`src/rtl/dmem_arb_pkg.sv`:
```
// Shared definitions for the two-port data-memory arbiter: FSM encoding,
// port indices and default bus widths.
package dmem_arb_pkg;

    localparam int unsigned ADDR_W_DEF = 32;
    localparam int unsigned DATA_W_DEF = 32;

    localparam logic PORT_CPU = 1'b0;
    localparam logic PORT_DBG = 1'b1;

    typedef enum logic [1:0] {
        StIdle,
        StIssue,
        StResp
    } state_e;

endpackage

```
`src/rtl/rr_arbiter2.sv`:
```
// Two-way round-robin arbiter with a 1-bit priority pointer. A lone
// requester always wins; the pointer moves to the loser on every grant.
module rr_arbiter2
    import dmem_arb_pkg::*;
(
    input  logic       clk,
    input  logic       rst,
    input  logic [1:0] req,
    input  logic       advance,
    output logic [1:0] gnt,
    output logic       win
);

    logic ptr_q;

    always_comb begin
        if (req[PORT_CPU] && req[PORT_DBG]) begin
            win = ptr_q;
        end else if (req[PORT_DBG]) begin
            win = PORT_DBG;
        end else begin
            win = PORT_CPU;
        end
        gnt = {win, ~win} & {2{|req}};
    end

    always_ff @(posedge clk or posedge rst) begin
        if (rst) begin
            ptr_q <= PORT_CPU;
        end else if (advance && (|req)) begin
            ptr_q <= ~win;
        end
    end

endmodule

```
`src/rtl/dmem_arbiter.sv`:
```
// Arbitrates a CPU port and a debug/loader port onto one single-cycle
// data-memory interface; reads return data one cycle after the strobe.
module dmem_arbiter
    import dmem_arb_pkg::*;
#(
    parameter int unsigned ADDR_W = ADDR_W_DEF,
    parameter int unsigned DATA_W = DATA_W_DEF
) (
    input  logic              clk,
    input  logic              rst,
    input  logic              cpu_req,
    input  logic              cpu_we,
    input  logic [ADDR_W-1:0] cpu_addr,
    input  logic [DATA_W-1:0] cpu_wdata,
    output logic              cpu_gnt,
    output logic              cpu_ack,
    output logic [DATA_W-1:0] cpu_rdata,
    output logic              cpu_stall,
    input  logic              dbg_req,
    input  logic              dbg_we,
    input  logic [ADDR_W-1:0] dbg_addr,
    input  logic [DATA_W-1:0] dbg_wdata,
    output logic              dbg_gnt,
    output logic              dbg_ack,
    output logic [DATA_W-1:0] dbg_rdata,
    output logic              mem_en,
    output logic              mem_we,
    output logic [ADDR_W-1:0] mem_addr,
    output logic [DATA_W-1:0] mem_wdata,
    input  logic [DATA_W-1:0] mem_rdata
);

    state_e            state_q;
    logic              we_q;
    logic [ADDR_W-1:0] addr_q;
    logic [DATA_W-1:0] wdata_q;
    logic              id_q;

    logic [1:0] arb_gnt;
    logic       arb_win;
    logic       take;
    logic       issue;
    logic       resp;
    logic       ack_any;

    // Grants are only offered in IDLE, and never while reset is held.
    assign take = (state_q == StIdle) && !rst;

    rr_arbiter2 u_rr (
        .clk     (clk),
        .rst     (rst),
        .req     ({dbg_req, cpu_req}),
        .advance (take),
        .gnt     (arb_gnt),
        .win     (arb_win)
    );

    always_ff @(posedge clk or posedge rst) begin
        if (rst) begin
            state_q <= StIdle;
            we_q    <= 1'b0;
            addr_q  <= '0;
            wdata_q <= '0;
            id_q    <= PORT_CPU;
        end else begin
            case (state_q)
                StIdle: begin
                    if (cpu_req || dbg_req) begin
                        id_q    <= arb_win;
                        we_q    <= (arb_win == PORT_DBG) ? dbg_we    : cpu_we;
                        addr_q  <= (arb_win == PORT_DBG) ? dbg_addr  : cpu_addr;
                        wdata_q <= (arb_win == PORT_DBG) ? dbg_wdata : cpu_wdata;
                        state_q <= StIssue;
                    end
                end
                StIssue: state_q <= we_q ? StIdle : StResp;
                StResp:  state_q <= StIdle;
                default: state_q <= StIdle;
            endcase
        end
    end

    assign issue   = (state_q == StIssue);
    assign resp    = (state_q == StResp);
    assign ack_any = (issue && we_q) || resp;

    assign cpu_gnt   = take && arb_gnt[PORT_CPU];
    assign dbg_gnt   = take && arb_gnt[PORT_DBG];
    assign cpu_ack   = ack_any && (id_q == PORT_CPU);
    assign dbg_ack   = ack_any && (id_q == PORT_DBG);
    assign cpu_rdata = (resp && (id_q == PORT_CPU)) ? mem_rdata : '0;
    assign dbg_rdata = (resp && (id_q == PORT_DBG)) ? mem_rdata : '0;
    assign cpu_stall = cpu_req && !cpu_ack;

    assign mem_en    = issue;
    assign mem_we    = issue && we_q;
    assign mem_addr  = addr_q;
    assign mem_wdata = wdata_q;

endmodule
```
`config.mk`:
```
export PLATFORM = asap7
export DESIGN_NAME = dmem_arbiter
export DESIGN_NICKNAME = d
export VERILOG_FILES = /design/src/rtl/dmem_arb_pkg.sv /design/src/rtl/rr_arbiter2.sv /design/src/rtl/dmem_arbiter.sv
export SDC_FILE = /design/constraint.sdc
export NUM_CORES = 1
export LEC_CHECK = 0
export BUFFER_PORTS_ARGS = -buffer_cell BUFx2_ASAP7_75t_R
export CAP_MARGIN = 25
export CORE_UTILIZATION = 49
export CORNER = BC
export CTS_CLUSTER_DIAMETER = 30
export DETAILED_ROUTE_END_ITERATION = 8
export GPL_TIMING_DRIVEN = 0
export PLACE_DENSITY = 0.87
export SKIP_LAST_GASP = 1
export SLEW_MARGIN = 40
export SYNTH_ARGS = -nofsm -noshare
export SYNTH_HDL_FRONTEND = slang
export SYNTH_HIERARCHICAL = 1
export SYNTH_MINIMUM_KEEP_SIZE = 0
export SYNTH_SLANG_ARGS = --single-unit
```
`constraint.sdc`:
```
# times in ps, capacitances in fF
create_clock -name clk -period 453 [get_ports clk]
set_clock_uncertainty 10 [all_clocks]
set_input_delay 45.3 -clock clk [delete_from_list [all_inputs] [get_ports clk]]
set_output_delay 45.3 -clock clk [all_outputs]
set_load 2 [all_outputs]
```
* After elaboration in Yosys (flattened, before gate mapping)
Cells that the tools add are included.
Storage, ports and cells: bits in registers 69, bits in latches 0, RAM bits 0, bits in read-only memories 0, input port bits 166, output and inout port bits 135, memories 0
Operators by class: $add $sub $neg 0, $mul 0, div/mod/pow operators 0, $lt $le $gt $ge 0, equality and inequality tests 3, shift operators 0, multiplexer cells 10, bitwise operators 3, reduce and logical (&&, ||, !) cells 18
Operators by type and width (number):
- 32-bit 2-to-1 mux | 4
- 1-bit logical AND | 11
- 2-bit 2-to-1 mux | 2
- 2-bit one-hot mux with 2 select lines | 1
- 1-bit 2-to-1 mux | 3
- 2-bit bitwise AND | 1
- 2-bit by 1-bit == test with 1-bit output, second input constant | 1
- 2-bit == test, second input constant | 1
- 1-bit logical NOT | 2
- 2-bit logical NOT | 1
- 1-bit logical OR | 2
- 2-bit by 1-bit inequality test with 1-bit output, second input constant | 1
- 1-bit NOT | 2
- 2-bit AND reduction | 1
- 2-bit OR reduction | 1

* Logic depth before layout (Yosys ltp)
Gate-level depths: netlist of run 1.
depth after elaboration 6, depth in mapped cells 8, gate-level depth less buffers 5

* By module
The synthesis of run 1 kept the hierarchy.
Modules (own cells, without submodules):
- dmem_arbiter | times used 1, cells each 516, area an instance 62.738 um^2, seq. area each 25.777 um^2
- rr_arbiter2 | times used 1, cells each 10, area an instance 1.094 um^2, seq. area each 0.379 um^2

* Worst setup path before layout of run 1
Ideal clock, no wire load.
path type input to output, start input rst, end output cpu_gnt, data arrival time 245.2 ps, setup slack 152.5 ps, stages on the path 2, buffers on the path 0, cell sequence INVx1 AND3x1
Between the ends: longest elaborated chain between the ends 3
Ends and longest elaborated chain:
- start, declared | RTL line dmem_arbiter.sv:10 | input logic rst,
- 1-bit logical NOT (no source line)
- 1-bit logical AND | RTL line dmem_arbiter.sv:47 | assign take = (state_q == StIdle) && !rst;
- 1-bit logical AND | RTL line dmem_arbiter.sv:87 | assign cpu_gnt = take && arb_gnt[PORT_CPU];
- end, declared | RTL line dmem_arbiter.sv:15 | output logic cpu_gnt,
Every way passes these cells.

* Worst setup path after layout of run 1
start register state_q[1], end output dbg_rdata[23]
Between the ends: longest elaborated chain between the ends 3
Ends and longest elaborated chain:
- start, declared | RTL line dmem_arbiter.sv:33 | state_e state_q;
- start signal, assigned | RTL line dmem_arbiter.sv:60 | state_q <= StIdle;
- start signal, assigned | RTL line dmem_arbiter.sv:73 | state_q <= StIssue;
- start signal, assigned | RTL line dmem_arbiter.sv:76 | StIssue: state_q <= we_q ? StIdle : StResp;
- 2-bit == test | RTL line dmem_arbiter.sv:84 | assign resp = (state_q == StResp);
- 1-bit logical AND | RTL line dmem_arbiter.sv:92 | assign dbg_rdata = (resp && (id_q == PORT_DBG)) ? mem_rdata : '0;
- 32-bit 2-to-1 mux | RTL line dmem_arbiter.sv:92
- end, declared | RTL line dmem_arbiter.sv:25 | output logic [DATA_W-1:0] dbg_rdata,
Every way passes these cells.

==> metrics.yaml, run 1 <==
global_routing:
  gr-total-overflow: 0
  grt_pass1_vias: 5553
  grt_start_max_net_pins: 40
  grt.total_usage: 0.1194
  grt_pass1_wl_um: 2722
sta:
  slew_viol_final: 0
  hold_viol: 0
  worst_pin_slew_ps: 77.68
  setup-tns-final_ps: 0
  min_period_over_period: 0.5906
  fmax_mhz: 3738
  finalSetupViolations: 0
  fin_crit_ps: 267.6
  rsz0062_at_grt: "no"
  slew_headroom: 0.7572
power:
  switchingPower_uw: 607.3
  vdd_drop_max_mv: 5.012
  combPwrFrac: 0.545
  clkPwrFrac: 0.112
  p_seq_frac: 0.343
  p_int_uw: 906.0
  sw_frac_of_total: 0.4013
  power.density_nw_per_um2: 16220
  p_leak_nw: 49.99
cells_and_area:
  utilization: 0.7433
  multi_input_area_sq_um: 28.66
  n_fill_cell: 727
  regArea_sq_um: 26.16
  insertedDiodeCount: 0
  layout-drive-gt1-share: 0.5428
  layout.cells.non_filler: 994
  final_area_sq_um: 93.31
  area_delta_synth_final_pct: 46.19
  nets: 1073
clocking:
  cts-buffers-inserted: 9
  cts_tree: "done"
  cts-root-buf: "BUFx4"
  cts.sinks: 69
  cts_max_level: 3
  clk_latency_ps: 45
  postCtsSetupRepairBufs: 0
  max-clock-path-buffers: 2
  clk_pin_slew_ps: 15
place:
  place_hpwl_um: 1505
  port_buffers: 300
  place_congestion: 0.5827
  place_area_sq_um: 91.37
  placed_cells: 976
route:
  drt-m2-wl_um: 557
  routed_wl_um: 1752
  ant_nets: 0
  m3_length_um: 794
  drt_first_pass_iters: 4
  vias: 5788
  routed_via_density: 5.823
  wl_m4_um: 284
  drtIter0Drc: 120
  wl_per_cell_um: 1.763
  drc: 0
setup_path:
  reg2reg_slack_ps: 233
  critical_path_class: "reg -> out"
  end_kind: "output pin"
  crit_arrival_ps: 212
  cp-start-kind: "register"
  crit_fanout: 10
  crit_required_ps: 398
die:
  die_area_sq_um: 179.9
  die_w_um: 13.41
  initial_core_util: 0.5085
  core-area_sq_um: 125.5
  num_rows: 41
  ios: 301
  fp.dieH_um: 13.41
logic_synthesis:
  syn_area_sq_um: 63.83
  ys_warn_count: 33
  ys.flop_type: "DFFASRHQNx1"
  ys_seq_area_frac: 0.4098
  syn_area_per_cell_sq_um: 0.1214
  ys_ff_latch: 69
  async_flop_share: 1.000
  ys_types: 19
  syn_inst: 526
run:
  maxCapViolCount: 0
min_path:
  holdCritPathClass: "in -> async"
outcome:
  outcome: "finished, final reports clean"
-- worst max-delay path, stage by stage, from the launching register on --
cell,delay (ps)
DFFASRHQNx1,56
INVx1,20
AND3x1,29
BUFx2,26
AND2x2,18
BUFx2,15
-- kinds of logic (layout without fill, tap and decap cells) --
group,count (synthesis),count (layout),share of synthesized area
compound gates,136,136,0.2478
buf+inv,173,492,0.1398
flops,69,69,0.4098
other cells,2,69,0.001370
simple gates,146,146,0.2012
-- per-stage QoR --
step           power (mW)  hold WS (ps)  setup WS (ps)
3_3_place_gp        1.348         28.96          89.97
4_1_cts             1.522         11.30          184.0
6_report            1.513         13.08          185.5
3_5_place_dp        1.357         29.28          218.9
5_1_grt             1.571         9.609          175.2
2_1_floorplan       1.088         21.20          152.5
-- registers in the layout, summed over array words and instances (netlist names) --
signal and cells:
state_q 2, id_q 1, u_rr/ptr_q 1, mem_wdata 32, we_q 1, mem_addr 32
-- final cells by class --
type,instances,share of cell area
buffer,36,0.03125
clock buffer,16,0.01922
inverter,137,0.06469
multi-input combinational,282,0.3072
sequential,69,0.2803
tap,82,0.02563
tie,69,0.03234
timing repair buffer,303,0.2394
-- power by group through the flow --
stage	logic, mW	registers (mW)	clock network (mW)
after floorplan	0.571	0.517	0
after CTS	0.831	0.520	0.171
after detailed placement	0.831	0.526	0
final	0.825	0.519	0.169
after global routing	0.866	0.527	0.178
after global placement	0.822	0.526	0
-- final timing paths --
kind / from / end / cells after the start
max: state_q[1] / dbg_rdata[23] / 5
max in group asynchronous: rst / mem_addr[10] / 4
max reg2reg: u_rr/ptr_q / mem_addr[20] / 7
min in group clk: cpu_wdata[29] / mem_wdata[29] / 4
min reg2reg: mem_wdata[0] / mem_wdata[0] / 1
min: rst / u_rr/ptr_q / 4
-- placed cells by master (no fill, tap or decap) --
cell / n
AND3x1: 8
OR2x2: 2
TIEHIx1: 69
BUFx4f: 1
OA21x2: 3
OR3x1: 1
OA211x2: 65
OAI21x1: 1
BUFx12: 1
NAND2x1: 66
BUFx8: 2
BUFx6f: 3
DFFASRHQNx1: 69
BUFx4: 9
AND2x2: 67
BUFx2: 336
INVx2: 1
OR4x1: 1
AND2x4: 1
BUFx16f: 1
BUFx3: 2
INVx1: 135
INVx3: 1
AOI21x1: 67
-- cell usage after synthesis (2+ instances only) --
cell,instances,area [sq um]
BUFx6f,3,0.4374
AOI21x1,67,7.815
OA211x2,65,7.582
DFFASRHQNx1,69,26.16
OR2x2,2,0.1750
INVx1,136,5.949
AND3x1,8,0.6998
NAND2x1,66,5.774
OA21x2,3,0.3062
BUFx3,2,0.1750
BUFx2,30,2.187
AND2x2,67,5.861
TIEHIx1,2,0.08748
-- metal layers --
layer	share of wire	global-route usage	up-vias
M4	0.16	0.07289	133
M7	0	0	-
M2	0.32	0.2337	2869
M6	0	0	0
M3	0.45	0.2323	475
M1	-	-	2311
M5	0.066	0.05286	0
-- repair_timing --
item	CTS	global route
hold endpoints to repair	1	0
hold buffers	2	0
resized for setup	0	0
No activity file was read; power rests on OpenSTA's default activity.
==> run 2: changes to the inputs <==
Settings changed: ABC_AREA from default to 1, CORE_UTILIZATION 49 to 43, PLACE_DENSITY 0.87 to 0.79.
Clock period 453 ps to 240 ps, I/O delays scaled along.
==> metrics.yaml, run 2 <==
cells_and_area:
  mostFrequentLayoutCell: "BUFx2"
  n_fill_cell: 801  # +10%
  layout.cells.non_filler: 1359  # +37%
  final_cell_mix: "BUFx2 (599), OAI21x1 (200), INVx1 (139), DFFASRHQNx1 (69), TIEHIx1 (69)"
  area_delta_synth_final_pct: 68.77
  nets: 1426  # +33%
  layout-drive-gt1-share: 0.5139  # -0.02891
  multi_input_area_sq_um: 36.20  # +26%
  regArea_sq_um: 26.16  # unchanged
  insertedDiodeCount: 0  # unchanged
  utilization: 0.7321  # -0.01122
  final_area_sq_um: 123.5  # +32%
power:
  switchingPower_mw: 1.658  # +170%
  p_leak_nw: 62.70  # +25%
  p_seq_frac: 0.225  # -0.118
  clkPwrFrac: 0.089  # -0.023
  power_mw: 3.757  # +150%
  vdd_drop_max_mv: 8.384  # +67%
  sw_frac_of_total: 0.4412  # +0.03995
  p_int_mw: 2.099  # +130%
  power.density_nw_per_um2: 30430  # +88%
  combPwrFrac: 0.685  # +0.140
setup_path:
  critPathLaunch: "state_q[0]"
  reg2reg_slack_ps: 12  # -221 ps
  crit_required_ps: 206  # -192 ps
  end_kind: "output pin"
  critical_path_class: "reg -> out"
  crit_arrival_ps: 197  # -15 ps
  cp-start-kind: "register"
  timing.rr.end: "mem_addr[11]"
  ff2ff_path_depth: 9  # +2
  crit_fanout: 10  # unchanged
  r2r-start: "u_rr/ptr_q"
die:
  fp.dieH_um: 15.04  # +12%
  initial_core_util: 0.4338  # -0.07469
  num_rows: 48  # +17%
  core-area_sq_um: 168.7  # +34%
  die_area_sq_um: 226.3  # +26%
  ios: 301  # unchanged
  die_w_um: 15.04  # +12%
route:
  wl_per_cell_um: 1.720  # -2.4%
  vias: 7962  # +38%
  ant_nets: 0  # unchanged
  drtIter0Drc: 85  # -29%
  wl_m4_um: 305  # +7.4%
  drt_first_pass_iters: 4  # unchanged
  routed_wl_um: 2338  # +33%
  m3_length_um: 1169  # +47%
  routed_via_density: 5.859  # +0.61%
  drt-m2-wl_um: 724  # +30%
  drc: 0  # unchanged
sta:
  slew_viol_final: 0  # unchanged
  hold_viol: 0  # unchanged
  hold_ws_ps: 3.587  # -9.495 ps
  rsz0062_at_grt: "no"
  timing.final.ws_setup_ps: 8.571  # -176.9 ps
  fin_crit_ps: 231.4
  worst_pin_slew_ps: 57.28  # -20.41 ps
  setup-tns-final_ps: 0  # unchanged
  min_period_over_period: 0.9643
  slew_headroom: 0.8210  # +0.06377
  fmax_mhz: 4321
  finalSetupViolations: 0  # unchanged
global_routing:
  grt_pass1_vias: 7619  # +37%
  gr-total-overflow: 0  # unchanged
  grt.total_usage: 0.1208  # +0.001395
  grt_start_max_net_pins: 26  # -35%
  grt_pass1_wl_um: 3544  # +30%
outcome:
  outcome: "finished, final reports clean"
logic_synthesis:
  synth.largest_area_cell: "DFFASRHQNx1"
  ys_ff_latch: 69  # unchanged
  syn_area_per_cell_sq_um: 0.1201  # -1.0%
  ys.flop_type: "DFFASRHQNx1"
  async_flop_share: 1.000  # unchanged
  ys_warn_count: 33  # unchanged
  synthTopCellsByArea: "DFFASRHQNx1 (36%), OAI21x1 (32%), INVx1 (8.4%)"
  ys_types: 18  # -1
  synth_top_area_share: 0.3575  # -0.05226
  ys_seq_area_frac: 0.3575  # -0.05226
  yosysMostFrequentCell: "OAI21x1"
  syn_inst: 609  # +16%
  syn_area_sq_um: 73.16  # +15%
  ys_top_cells_by_count: "OAI21x1 (200), INVx1 (140), DFFASRHQNx1 (69)"
place:
  post-place-ws_ps: 43.65  # -175.2 ps
  port_buffers: 300  # unchanged
  placed_cells: 1074  # +10%
  place_congestion: 0.5755  # -1.2%
  place_area_sq_um: 101.4  # +11%
  place_hpwl_um: 1643  # +9.2%
clocking:
  cts_tree: "done"
  clk_pin_slew_ps: 16  # about the same
  cts.sinks: 69  # unchanged
  clk_latency_ps: 46  # about the same
  cts-buffers-inserted: 9  # unchanged
  max-clock-path-buffers: 2  # unchanged
  cts-root-buf: "BUFx4"
  cts_max_level: 3  # unchanged
run:
  maxCapViolCount: 0  # unchanged
min_path:
  holdCritPathClass: "in -> async"
[run 2: critical path, cell delays in order, from the launching register on]
cell	delay, ps
DFFASRHQNx1	52
BUFx3	19
NAND2x2	10
INVx2	12
BUFx3	21
AND3x1	20
BUFx2	16
[run 2: layout make-up]
cell class	count	share of cell area
timing repair inverter	1	0.0004723
tie	69	0.02444
clock buffer	14	0.01464
tap	96	0.02267
sequential	69	0.2118
inverter	142	0.05089
multi-input combinational	345	0.2932
buffer	51	0.03979
timing repair buffer	572	0.3421
[run 2: metal layers]
metal,track usage,vias up,part of all wire
M7,0,-,0
M6,0,0,0
M5,0.04928,0,0.059
M4,0.05238,158,0.13
M3,0.2536,585,0.50
M2,0.2346,4086,0.31
M1,-,3133,-
[run 2: cells by family after synthesis]
| family | synth area share |
|---|---|
| other | 0.001196 |
| AO/OA/AOI/OAI | 0.3234 |
| buffers and inverters | 0.1473 |
| AND/OR/NAND/NOR | 0.1706 |
| flip-flops | 0.3575 |
[run 2: power groups by stage]
stage               combinational, mW  clock (mW)  sequential [mW]
floorplan                        1.54           0            0.856
global placement                 2.06           0            0.861
detailed placement               2.08           0            0.860
CTS                              2.44       0.337            0.847
global route                     2.69       0.351            0.855
finish                           2.58       0.335            0.847
[run 2: worst max-delay path by stage]
stage | to | cells after the start | slack (ps)
5_1_grt | cpu_rdata[20] | 6 | 0.5
3_3_place_gp | mem_addr[22] | 2 | 29
4_1_cts | dbg_rdata[21] | 6 | 0.09
6_report | cpu_rdata[18] | 6 | 9
3_5_place_dp | mem_addr[12] | 7 | 44
2_1_floorplan | mem_addr[10] | 7 | 60
[run 2: timing repair]
item / 4_1_cts / 5_1_grt
endpoints found under the setup margin: 28 / 62
cloned: 0 / 1
endpoints found under the hold margin: 86 / 12
hold buffers: 219 / 48
pin swaps: 0 / 2
setup buffers: 1 / 2
gates resized for setup: 2 / 17
